`config.mk`:
```
export PLATFORM = asap7
export DESIGN_NAME = id_exe_stage_reg
export DESIGN_NICKNAME = d
export VERILOG_FILES = /design/src/rtl/id_exe_stage_reg.sv
export SDC_FILE = /design/constraint.sdc
export NUM_CORES = 1
export LEC_CHECK = 0
export ABC_AREA = 1
export ABC_CLOCK_PERIOD_IN_PS = 350
export BUFFER_PORTS_ARGS = -buffer_cell BUFx2_ASAP7_75t_R
export CORE_AREA = 1 1 15.4 15.6
export CORNER = BC
export CTS_CLUSTER_SIZE = 28
export DETAILED_ROUTE_END_ITERATION = 10
export DIE_AREA = 0 0 16.4 16.6
export PLACE_DENSITY = 0.95
export SLEW_MARGIN = 25
export SYNTH_ARGS = -nofsm -noshare
export SYNTH_HDL_FRONTEND = slang
export SYNTH_SLANG_ARGS = --single-unit
```
`constraint.sdc`:
```
# times in ps, capacitances in fF
create_clock -name clk -period 350 [get_ports clk]
set_input_delay 0 -clock clk [delete_from_list [all_inputs] [get_ports clk]]
set_output_delay 0 -clock clk [all_outputs]
set_load 1 [all_outputs]
```
`src/rtl/id_exe_stage_reg.sv`:
```
// ID/EXE pipeline register: captures decoded control, operands and register numbers for Execute.
// Supports freeze (hold), flush (bubble) and a deferred flush; optional counters via IDEXE_PERF_CNT_EN.
module id_exe_stage_reg (
  input  logic        clk,
  input  logic        rst,
  input  logic        flush,
  input  logic        freeze,
  input  logic        WB_EN_in,
  input  logic        MEM_R_EN_in,
  input  logic        MEM_W_EN_in,
  input  logic        B_in,
  input  logic        S_in,
  input  logic        imm_in,
  input  logic [3:0]  EXE_CMD_in,
  input  logic [31:0] PC_in,
  input  logic [31:0] Val_Rn_in,
  input  logic [31:0] Val_Rm_in,
  input  logic [11:0] Shift_operand_in,
  input  logic [23:0] Signed_imm_24_in,
  input  logic [3:0]  Dest_in,
  input  logic [3:0]  SR_in,
  input  logic [3:0]  src_1_in,
  input  logic [3:0]  src_2_in,
  output logic        WB_EN_out,
  output logic        MEM_R_EN_out,
  output logic        MEM_W_EN_out,
  output logic        B_out,
  output logic        S_out,
  output logic        imm_out,
  output logic [3:0]  EXE_CMD_out,
  output logic [31:0] PC_out,
  output logic [31:0] Val_Rn_out,
  output logic [31:0] Val_Rm_out,
  output logic [11:0] Shift_operand_out,
  output logic [23:0] Signed_imm_24_out,
  output logic [3:0]  Dest_out,
  output logic [3:0]  SR_out,
  output logic [3:0]  src_1_out,
  output logic [3:0]  src_2_out,
  output logic        valid_out,
`ifdef IDEXE_PERF_CNT_EN
  output logic [15:0] bubble_count,
  output logic [15:0] freeze_count,
`endif
  output logic        flush_pending
);

  typedef enum logic {StIdle, StPend} pend_state_e;

  pend_state_e r_state;

  logic        r_wb_en;
  logic        r_mem_r_en;
  logic        r_mem_w_en;
  logic        r_b;
  logic        r_s;
  logic        r_imm;
  logic [3:0]  r_exe_cmd;
  logic [31:0] r_pc;
  logic [31:0] r_val_rn;
  logic [31:0] r_val_rm;
  logic [11:0] r_shift_operand;
  logic [23:0] r_signed_imm_24;
  logic [3:0]  r_dest;
  logic [3:0]  r_sr;
  logic [3:0]  r_src_1;
  logic [3:0]  r_src_2;
  logic        r_valid;

  logic w_bubble;
  logic w_load;

  // Freeze dominates; a pending flush turns the first unfrozen edge into a bubble.
  assign w_bubble = !freeze && (flush || (r_state == StPend));
  assign w_load   = !freeze && !flush && (r_state == StIdle);

  always_ff @(posedge clk or negedge rst) begin
    if (!rst) begin
      r_state <= StIdle;
    end else begin
      unique case (r_state)
        StIdle: if (freeze && flush) r_state <= StPend;
        StPend: if (!freeze) r_state <= StIdle;
        default: r_state <= StIdle;
      endcase
    end
  end

  always_ff @(posedge clk or negedge rst) begin
    if (!rst) begin
      r_wb_en         <= 1'b0;
      r_mem_r_en      <= 1'b0;
      r_mem_w_en      <= 1'b0;
      r_b             <= 1'b0;
      r_s             <= 1'b0;
      r_imm           <= 1'b0;
      r_exe_cmd       <= 4'h0;
      r_pc            <= 32'h0;
      r_val_rn        <= 32'h0;
      r_val_rm        <= 32'h0;
      r_shift_operand <= 12'h0;
      r_signed_imm_24 <= 24'h0;
      r_dest          <= 4'h0;
      r_sr            <= 4'h0;
      r_src_1         <= 4'h0;
      r_src_2         <= 4'h0;
      r_valid         <= 1'b0;
    end else if (w_bubble) begin
      // Fully zeroed bubble keeps downstream state deterministic.
      r_wb_en         <= 1'b0;
      r_mem_r_en      <= 1'b0;
      r_mem_w_en      <= 1'b0;
      r_b             <= 1'b0;
      r_s             <= 1'b0;
      r_imm           <= 1'b0;
      r_exe_cmd       <= 4'h0;
      r_pc            <= 32'h0;
      r_val_rn        <= 32'h0;
      r_val_rm        <= 32'h0;
      r_shift_operand <= 12'h0;
      r_signed_imm_24 <= 24'h0;
      r_dest          <= 4'h0;
      r_sr            <= 4'h0;
      r_src_1         <= 4'h0;
      r_src_2         <= 4'h0;
      r_valid         <= 1'b0;
    end else if (w_load) begin
      r_wb_en         <= WB_EN_in;
      r_mem_r_en      <= MEM_R_EN_in;
      r_mem_w_en      <= MEM_W_EN_in;
      r_b             <= B_in;
      r_s             <= S_in;
      r_imm           <= imm_in;
      r_exe_cmd       <= EXE_CMD_in;
      r_pc            <= PC_in;
      r_val_rn        <= Val_Rn_in;
      r_val_rm        <= Val_Rm_in;
      r_shift_operand <= Shift_operand_in;
      r_signed_imm_24 <= Signed_imm_24_in;
      r_dest          <= Dest_in;
      r_sr            <= SR_in;
      r_src_1         <= src_1_in;
      r_src_2         <= src_2_in;
      r_valid         <= 1'b1;
    end
  end

`ifdef IDEXE_PERF_CNT_EN
  logic [15:0] r_bubble_cnt;
  logic [15:0] r_freeze_cnt;

  // Both counters saturate rather than wrap.
  always_ff @(posedge clk or negedge rst) begin
    if (!rst) begin
      r_bubble_cnt <= 16'h0;
      r_freeze_cnt <= 16'h0;
    end else begin
      if (w_bubble && (r_bubble_cnt != 16'hFFFF)) r_bubble_cnt <= r_bubble_cnt + 16'd1;
      if (freeze && (r_freeze_cnt != 16'hFFFF)) r_freeze_cnt <= r_freeze_cnt + 16'd1;
    end
  end

  assign bubble_count = r_bubble_cnt;
  assign freeze_count = r_freeze_cnt;
`endif

  assign WB_EN_out         = r_wb_en;
  assign MEM_R_EN_out      = r_mem_r_en;
  assign MEM_W_EN_out      = r_mem_w_en;
  assign B_out             = r_b;
  assign S_out             = r_s;
  assign imm_out           = r_imm;
  assign EXE_CMD_out       = r_exe_cmd;
  assign PC_out            = r_pc;
  assign Val_Rn_out        = r_val_rn;
  assign Val_Rm_out        = r_val_rm;
  assign Shift_operand_out = r_shift_operand;
  assign Signed_imm_24_out = r_signed_imm_24;
  assign Dest_out          = r_dest;
  assign SR_out            = r_sr;
  assign src_1_out         = r_src_1;
  assign src_2_out         = r_src_2;
  assign valid_out         = r_valid;
  assign flush_pending     = (r_state == StPend);

endmodule
```
# After elaboration in Yosys (flattened, before gate mapping)
# Cells that the tools add are included.
[classes]
addsub = 0
n_mul = 0
n_div = 0
magnitude_cmp = 0
n_eq_ne = 0
shifts = 0
n_mux = 37
bitwise_logic = 1
reduce_logical = 8
[op_table]
columns = ["operator", "n"]
rows = [
  ["$mux 32", 6],
  ["$mux 24", 2],
  ["$mux 4", 10],
  ["$mux 12", 2],
  ["$mux 1", 16],
  ["$logic_and 1x1->1", 4],
  ["$logic_not 1->1", 2],
  ["$pmux 1 s2", 1],
  ["$reduce_bool 2->1", 1],
  ["$logic_or 1x1->1", 1],
  ["$not 1->1", 1],
]
[totals]
ff_bits = 160
latch_bits = 0
ram_bits = 0
romBits = 0
input_bits = 162
output_inout_bits = 160
wordCells = 64
mem_count = 0

# Depth between registers and ports, before layout
# Gate-level depths: netlist (run 1).
[depth]
word_depth = 5
ltp_mapped = 6
depth_no_buf = 3

# Least setup slack after synthesis (run 1)
# No wires, ideal clock.
[synth_path]
path_kind = "reg-to-reg"
start = "register r_state, in the netlist flush_pending"
end = "register r_val_rn[19], in the netlist Val_Rn_out[19]"
setup_ps = 6.3
arrival_ps = 120.5
required_time_ps = 343.7
path_slack_ps = 223.2
stages_incl_launch_ff = 5
n_path_buf = 2
period_less_slack_ps = 126.8
cell_sequence = "DFFASRHQNx1 -> NAND3x2 -> BUFx6f -> BUFx4f -> OAI21x1"
[synth_between]
elab_chain_len = 3
word_cells_on_any_way = 6
cone_classes = "1 x mux; 1 x bitwise; 4 x reduce/logical"
[synth_lines]
columns = ["element", "line_no", "text"]
rows = [
  ["start: declaration", "50", "pend_state_e r_state;"],
  ["start signal: assignment", "79", "r_state <= StIdle;"],
  ["start signal: assignment", "82", "StIdle: if (freeze && flush) r_state <= StPend;"],
  ["start signal: assignment", "83", "StPend: if (!freeze) r_state <= StIdle;"],
  ["$logic_or 1x1->1 / $not 1->1 (equally long branches)", "74, 75", ""],
  ["$logic_and 1x1->1 (on tied branches)", "74, 75", ""],
  ["$mux 32 / $reduce_bool 2->1 (equally long branches)", "n/a", ""],
  ["end signal: assignment", "136", "r_val_rn <= Val_Rn_in;"],
  ["end: declaration", "60", "logic [31:0] r_val_rn;"],
]
# Several ways; a longest one is shown, not always the timed one.
# A chain may end at the register's enable or synchronous reset.

# Worst setup path in the final report (run 1)
[layout_path]
start = "register r_state, in the netlist flush_pending"
end = "register r_signed_imm_24[16], in the netlist Signed_imm_24_out[16]"
[layout_between]
elab_chain_len = 3
word_cells_on_any_way = 6
cone_classes = "1 x mux; 1 x bitwise; 4 x reduce/logical"
[layout_lines]
columns = ["element", "line_no", "text"]
rows = [
  ["$logic_or 1x1->1 / $not 1->1 (equally long branches)", "74, 75", ""],
  ["$logic_and 1x1->1 (on tied branches)", "74, 75", ""],
  ["$mux 24 / $reduce_bool 2->1 (equally long branches)", "n/a", ""],
  ["end signal: assignment", "139", "r_signed_imm_24 <= Signed_imm_24_in;"],
  ["end: declaration", "63", "logic [23:0] r_signed_imm_24;"],
]
# Several ways; a longest one is shown, not always the timed one.

==> results of run 1 <==
-- flip-flops by register name, summed over array words and instances (netlist names), 12 cells and up --
name,cells
Val_Rn_out,32
PC_out,32
Signed_imm_24_out,24
Val_Rm_out,32
Shift_operand_out,12
-- worst reg2reg max path, stage delays in order, from the launching register on --
cell	delay, ps
DFFASRHQNx1	53
NAND3x2	38
BUFx6f	34
OAI21x1	53
BUFx2	18
-- placed cells by master (no fill, tap or decap), types with 2 or more instances in the layout --
master,count
BUFx10,16
BUFx6f,5
INVx1,319
BUFx2,953
NAND2x1,158
INVx5,6
TIEHIx1,160
BUFx4,2
OAI21x1,159
INVx3,4
BUFx3,7
DFFASRHQNx1,160
-- power by group --
| part | switching, mW | total [mW] | internal [mW] | leakage (nW) |
|---|---|---|---|---|
| clock network | 0.299 | 0.610 | 0.311 | 4.20 |
| registers | 0.0234 | 0.544 | 0.520 | 17.0 |
| logic | 0.270 | 0.519 | 0.250 | 71.8 |
-- worst max-delay path by stage --
stage / endpoint / cells past startpoint
after global routing: Val_Rm_out[4] / 4
final: Signed_imm_24_out[16] / 4
after CTS: Shift_operand_out[3] / 4
after global placement: Val_Rn_out[9] / 3
after floorplan: Val_Rn_out[19] / 4
after detailed placement: Val_Rm_out[13] / 3
-- routing by layer --
| layer | wire (um) | part of all wire | vias up | track usage |
|---|---|---|---|---|
| M1 | - | - | 4375 | - |
| M2 | 1200 | 0.24 | 6715 | 0.303 |
| M3 | 2590 | 0.51 | 1846 | 0.337 |
| M4 | 947 | 0.19 | 293 | 0.0791 |
| M5 | 309 | 0.061 | 12 | 0.0568 |
| M6 | 8 | 0.0016 | 4 | 0.00236 |
| M7 | 9 | 0.0018 | - | 0 |
-- logic make-up (layout without fill, tap and decap cells) --
logic type,count (synthesis),count (layout)
buffers and inverters,355,1316
AOI/OAI and AO/OA,160,160
DFF,160,160
and+or+nand+nor,159,159
other,1,160
-- area by class of cell --
cell class	count	area, sq um
Clock buffer	20	3.69
Multi-Input combinational cell	319	32.8
Inverter	320	14.0
Tap cell	106	3.09
Tie cell	160	7.00
Timing Repair Buffer	965	71.1
Sequential cell	160	60.7
Fill cell	486	12.3
Clock inverter	11	0.991
-- cell usage after synthesis --
master | count | share of area
BUFx3 | 5 | 0.0039
DFFASRHQNx1 | 160 | 0.55
OAI21x1 | 159 | 0.17
NAND2x1 | 158 | 0.12
TIEHIx1 | 1 | 0.00039
OA21x2 | 1 | 0.00092
INVx2 | 1 | 0.00053
BUFx2 | 17 | 0.011
NAND3x2 | 1 | 0.0026
BUFx6f | 12 | 0.016
INVx1 | 319 | 0.13
BUFx4f | 1 | 0.0011
==> results.ini, run 1 <==
[yosys]
syn_avg_cell_area_sq_um=0.133
yosys_warnings=1
synthAdderAreaFrac=0
synth_compound_gate_area_share=0.168
synth_seq_cells=160
synth_simple_gate_area_frac=0.127
synth_comb_area_leader=compound AO/OA/AOI/OAI gates
synth_cell_types=12
postSynthCellCount=835
ys_seq_area_frac=0.546
synth_area_sq_um=111
synth-xor-area-share=0

[critical_path]
startpoint_type=flop
cpLargestDelayFamily=flip-flops
crit_arrival_ps=261
worstPathCellList=NAND3x2 > BUFx6f > OAI21x1 > BUFx2
slowest_stage=DFFASRHQNx1
path_buf_inv=2
critPathMaxStageDelay_ps=53
r2r_cells=4
critPathCaptureType=flop
ff2ff_setup_slack_ps=146
required_ps=407
crit_type=reg -> reg
critical_path.max_fanout=48
crit_start=flush_pending
r2r-end=Signed_imm_24_out[16]
worst_r2r_startpoint=flush_pending

[die]
chipWidth_um=16.4
initial_utilization=0.540
ios=322
die-area_sq_um=272
die_height_um=16.6
core_sq_um=206
fp-row-count=53

[flow_run]
maxCapViolations=0

[global_route]
grt_max_degree=91
grtUsageTotal=0.159
grt_pass1_wl_um=5400
grt_pass1_vias=10236
grt_overflow=0

[clocking]
numCtsBuffers=17
cts_htree_levels=4
ctsResizeCount=0
clock_path_buffers=2
clk_pin_slew_worst_paths_ps=15
cts_sinks=160
clkLatencyLatePin_ps=64
cts_tree=done
postCtsSetupBuffers=0
cts_hold_buffers=288
clockRootBuffer=BUFx4

[power_and_ir_drop]
p_leak_nw=93.0
p_total_mw=1.67
vdd_drop_max_v=0.00439
power_density_nw_per_um2=8660

[finish]
layout-area-overhead-vs-synth_pct=74.1
insertedDiodeCount=0
fin_cells=2061
fin_area_sq_um=193
layout-drive-gt1-share=0.511
nets=2105
final_core_util=0.940

[timing]
tightestPinTransition_ps=248
fmax_ghz=4.91
slew_violations=0
tns_ps=0
final.setup_skew_ps=6.87
worst_slack_ps=146
min_period_over_period=0.582
whs_ps=-52.8
final_hold_viol_count=195
period_needed_ps=204
finalSetupViolCount=0
slew_headroom=0.226
rsz0062_at_grt=no

[detailed_routing]
vias_per_cell=6.43
num_vias=13245
drt_iter0_markers=265
drt-total-wl_um=5070
ant_nets=0
wire_per_inst_um=2.46
drc=0
firstDrtPassIters=4

[placement]
io_buffer_count=321
pre_cts_slack_ps=191
dpl.cell_count=1397
place_congestion=0.577
dp_hpwl_um=1990
placed_cell_area_sq_um=142

[outcome]
status=finished, violations left
violations=hold timing

[hold_path]
hp-class=in -> async

Note: power is estimated with default switching activity, not from simulation.
==> run 2, diff against run 1 <==
- ABC_AREA: 1 -> 0
- ABC_CLOCK_PERIOD_IN_PS: 350 -> 210
- CORE_AREA: 1 1 15.4 15.6 -> 1 1 15.6 15.8
- DIE_AREA: 0 0 16.4 16.6 -> 0 0 16.6 16.8
- PLACE_DENSITY: 0.95 -> 0.93
- clock period: 350 -> 210 ps (I/O delays scaled with it)
==> run 2 against run 1 <==
Net effect: setup slack lost 160 ps; fmax shrank 9.5%; power grew 65%; global-route usage shrank 1.1 points; critical path depth grew 1; the flow finishes with violations (hold timing, setup timing); utilization shrank 7.5 points; worst hold slack gained 14 ps; via count shrank 3.3%; non-clock buffer count shrank 60; register-to-register slack lost 160 ps.
==> results.ini, run 2 <==
[timing]
finalSetupViolCount=31
slew_headroom=0.286
tightestPinTransition_ps=228
min_period_over_period=1.07
whs_ps=-38.6
final.setup_skew_ps=3.57
period_needed_ps=225
worst_slack_ps=-15.1
fmax_ghz=4.44
rsz0062_at_grt=no
slew_violations=0
final_hold_viol_count=26

[global_route]
grt_pass1_wl_um=5260
grt_overflow=0
grt_pass1_vias=9931
grtUsageTotal=0.148
grt_max_degree=160

[die]
ios=322
fp-row-count=54
chipWidth_um=16.6
core_sq_um=212
die-area_sq_um=279
die_height_um=16.8
initial_utilization=0.505

[hold_path]
hold_end=Val_Rm_out[14]
worstHoldStart=Val_Rm_in[14]
hp-class=in -> reg
hold_depth=3

[placement]
dpl.cell_count=1247
dp_hpwl_um=1970
io_buffer_count=321
place_congestion=0.553
pre_cts_slack_ps=37.0
placed_cell_area_sq_um=136

[yosys]
syn_avg_cell_area_sq_um=0.150
ys_seq_area_frac=0.567
synth.top_cell.area_share=0.567
synth_cell_types=14
synth_seq_cells=160
postSynthCellCount=713
synth_area_sq_um=107
ys_top_cells_by_count=DFFASRHQNx1, INVx1, AND4x1, AO21x2, AO21x1
synth_ff_type=DFFASRHQNx1
yosys_warnings=1
async_reset_ff_frac=1.00
synth_top_area_cell=DFFASRHQNx1
synth_area_leaders=DFFASRHQNx1, AND4x1, AO21x2, INVx1, AO21x1

[finish]
nets=1888
fill_cells=608
layout-area-overhead-vs-synth_pct=71.4
layout-drive-gt1-share=0.599
regArea_sq_um=60.7
fin_cells=1847
layout_common_cells=BUFx2, DFFASRHQNx1, TIEHIx1, INVx1, AND4x1
multiInputGateArea_sq_um=31.8
fin_area_sq_um=183
insertedDiodeCount=0
final_common_cell=BUFx2

[critical_path]
crit_type=reg -> reg
path_common_cell=BUFx2
worstPathCellList=BUFx24 > AND4x1 > BUFx2 > AO21x2 > BUFx2
r2r_cells=5
critPathMaxStageDelay_ps=57
path_buf_inv=3
slowest_stage=DFFASRHQNx1
critPathCaptureType=flop
critical_path.max_fanout=96
ff2ff_setup_slack_ps=-15
startpoint_type=flop
worst_r2r_startpoint=flush_pending
crit_arrival_ps=272
required_ps=257
cpLargestDelayFamily=buffers and inverters
r2r-end=Val_Rn_out[25]

[clocking]
clkLatencyLatePin_ps=62
cts_htree_levels=4
clock_path_buffers=2
clockRootBuffer=BUFx4
clk_pin_slew_worst_paths_ps=14
cts_tree=done
cts_sinks=160
numCtsBuffers=17

[detailed_routing]
wire_per_inst_um=2.45
ant_nets=0
vias_per_cell=6.93
drc=0
num_vias=12805
firstDrtPassIters=4
drt-total-wl_um=4520
drt_iter0_markers=416

[power_and_ir_drop]
vdd_drop_max_v=0.00790
power_density_nw_per_um2=15000
p_leak_nw=94.1
p_total_mw=2.75

[flow_run]
maxCapViolations=0

[outcome]
status=finished, violations left
violations=hold timing, setup timing

## run 2: metrics by stage
stage               utilization  TNS, ps
floorplan                     -        0
global placement          0.642        0
detailed placement        0.642        0
CTS                       0.759        0
global route              0.866        0
finish                    0.866     -302
## run 2: worst reg2reg max path, stage by stage, from the launching register on
cell	delay, ps
DFFASRHQNx1	57
BUFx24	30
AND4x1	83
BUFx2	14
AO21x2	11
BUFx2	15
## run 2: where the power goes
part / total (mW) / switching, mW / internal, mW
logic: 0.803 / 0.376 / 0.427
registers: 0.897 / 0.0336 / 0.863
clock network: 1.05 / 0.531 / 0.523
total: 2.75 / 0.941 / 1.81
## run 2: worst max-delay path by stage
stage | start | end | slack [ps] | depth (start not counted)
after floorplan | flush_pending | Shift_operand_out[0] | 67 | 5
after global placement | flush_pending | SR_out[2] | 40 | 4
after detailed placement | flush_pending | SR_out[2] | 37 | 4
after CTS | flush_pending | PC_out[6] | 11 | 6
after global routing | flush_pending | Val_Rn_out[30] | 5 | 5
final | flush_pending | Val_Rn_out[25] | -15 | 5
## run 2: per-layer routing
layer  track usage  routed length [um]
M7               0                   0
M6               0                   0
M5          0.0541                 313
M4          0.0622                 776
M3           0.303                2280
M2           0.308                1150
## run 2: repair_timing
item / in CTS / in global routing
setup buffers: 0 / 0
endpoints found under the hold margin: 295 / 97
hold buffers: 258 / 311
endpoints found under the setup margin: 0 / 9
resized for setup: 0 / 0
## run 2: cells by family after synthesis
family	after synthesis	synth area share
other	1	0.000409
and+or+nand+nor	161	0.153
buffers and inverters	232	0.136
AOI/OAI and AO/OA	159	0.144
DFF	160	0.567
## run 2: area by class of cell
cell class | count | area share
inverter | 162 | 0.0391
clock buffer | 18 | 0.0193
clock inverter | 14 | 0.0136
tap | 108 | 0.0172
multi-input combinational | 320 | 0.173
tie | 160 | 0.0382
timing repair buffer | 905 | 0.369
sequential | 160 | 0.331
==> run 3, diff against run 2 <==
- ABC_AREA: 0 -> 1
- CORE_AREA: 1 1 15.6 15.8 -> 1 1 15.9 16.1
- DIE_AREA: 0 0 16.6 16.8 -> 0 0 16.9 17.1
- PLACE_DENSITY: 0.93 -> 0.92
==> run 3 against run 2 <==
Net effect: the run ends with hold timing unresolved; combinational power up 7.1%; clock power about the same; via count down 0.94%; worst hold slack better by 18 ps; non-clock buffer count up 78; power up 2.0%; design area up 6.5%; clock skew down 0.17 ps.
==> results.ini, run 3 (synthesis results as in run 1) <==
[finish]
fin_cells=2084
regArea_sq_um=60.7
insertedDiodeCount=0
final_common_cell=BUFx2
multiInputGateArea_sq_um=32.8
fill_cells=596
layout-drive-gt1-share=0.516
layout_common_cells=BUFx2, INVx1, DFFASRHQNx1, TIEHIx1, OAI21x1
fin_area_sq_um=195
nets=2123
layout-area-overhead-vs-synth_pct=75.9

[timing]
period_needed_ps=183
finalSetupViolCount=0
final_hold_viol_count=133
whs_ps=-21.0
min_period_over_period=0.872
tns_ps=0
rsz0062_at_grt=no
slew_headroom=0.468
fmax_ghz=5.46
tightestPinTransition_ps=170
slew_violations=0
final.setup_skew_ps=3.39

[hold_path]
hp-class=in -> reg

[outcome]
status=finished, violations left
violations=hold timing

[clocking]
numCtsBuffers=17
cts_tree=done
clk_pin_slew_worst_paths_ps=13
cts_sinks=160
cts_htree_levels=4
clock_path_buffers=2
ctsResizeCount=0
clockRootBuffer=BUFx4
clkLatencyLatePin_ps=62

[detailed_routing]
drc=0
firstDrtPassIters=4
num_vias=12684
vias_per_cell=6.09
ant_nets=0
drt-total-wl_um=4720
drt_iter0_markers=212
wire_per_inst_um=2.26

[die]
die_height_um=17.1
die-area_sq_um=289
ios=322
core_sq_um=221
initial_utilization=0.503
chipWidth_um=16.9
fp-row-count=55

[power_and_ir_drop]
p_leak_nw=94.2
seqPwrFrac=0.321
power_density_nw_per_um2=14400
vdd_drop_max_v=0.00945
p_int_mw=1.81
p_comb_frac=0.306
clkPwrFrac=0.373
p_switching_mw=0.997
swShare=0.355

[global_route]
grt_max_degree=55
grt_overflow=0
grt_pass1_vias=10208
grt_pass1_wl_um=5300
grtUsageTotal=0.144

[placement]
dp_hpwl_um=2050
place_congestion=0.564
placed_cell_area_sq_um=143
io_buffer_count=321
dpl.cell_count=1411

[critical_path]
critical_path.max_fanout=17
startpoint_type=flop
crit_arrival_ps=241
crit_type=reg -> reg
required_ps=268
critPathCaptureType=flop

[flow_run]
maxCapViolations=0

[run 3: changes by cell type in the layout (fill, tap and decap cells not counted), moves of 59 or more]
| cell | change |
|---|---|
| OAI21x1 | +159 |
| INVx1 | +159 |
| AND4x1 | -158 |
| AO21x2 | -100 |
| NAND2x1 | +158 |
| AO21x1 | -59 |
| BUFx2 | +74 |
[run 3: timing repair]
action,in CTS,in global routing
hold buffers,292,349
endpoints found under the hold margin,259,200
setup buffers,0,0
[run 3: per-stage QoR]
| step | setup WS [ps] | util | hold slack [ps] | power [mW] |
|---|---|---|---|---|
| after CTS | 36.2 | 0.770 | -52.6 | 2.57 |
| after floorplan | 83.2 | - | -16.9 | 1.22 |
| after global routing | 26.2 | 0.886 | -21.3 | 2.86 |
| after global placement | 55.0 | 0.650 | 12.9 | 1.42 |
| after detailed placement | 52.2 | 0.650 | 13.1 | 1.43 |
| final | 26.9 | 0.886 | -21.0 | 2.81 |
[run 3: area by class of cell]
cell class	count	area share
inverter	320	0.0717
tap	110	0.0164
clock inverter	12	0.00829
timing repair buffer	983	0.371
multi-input combinational	319	0.168
clock buffer	20	0.0189
tie	160	0.0358
sequential	160	0.311
[run 3: power by group through the flow]
| stage | Sequential [mW] | Combinational (mW) | Clock, mW |
|---|---|---|---|
| 6_report | 0.902 | 0.860 | 1.05 |
| 5_1_grt | 0.904 | 0.884 | 1.07 |
| 4_1_cts | 0.894 | 0.649 | 1.03 |
| 3_5_place_dp | 0.912 | 0.521 | 0 |
| 3_3_place_gp | 0.909 | 0.514 | 0 |
| 2_1_floorplan | 0.908 | 0.309 | 0 |
[run 3: metal layers]
| layer | global-route usage | up-vias | wire (um) |
|---|---|---|---|
| M7 | 0 | - | 0 |
| M5 | 0.0481 | 0 | 250 |
| M1 | - | 4412 | - |
| M2 | 0.283 | 6463 | 1160 |
| M3 | 0.312 | 1577 | 2540 |
| M4 | 0.0617 | 232 | 767 |
| M6 | 0 | 0 | 0 |
[run 3: path summary, 6_finish.rpt]
kind,startpoint,to,slack (ps),cells past startpoint
hold reg to reg,valid_out,valid_out,45,1
setup reg to reg,flush_pending,Val_Rn_out[5],27,4
setup / recovery,flush_pending,Val_Rn_out[5],27,4
max in group asynchronous,rst,PC_out[18],148,6
min in group asynchronous,rst,PC_out[26],5,6
hold / removal,freeze,valid_out,-21,3
[run 3: critical path, stage by stage (launching register included)]
cell and delay, ps:
DFFASRHQNx1 52, NAND3x2 48, BUFx3 40, OAI21x1 12, BUFx2 16
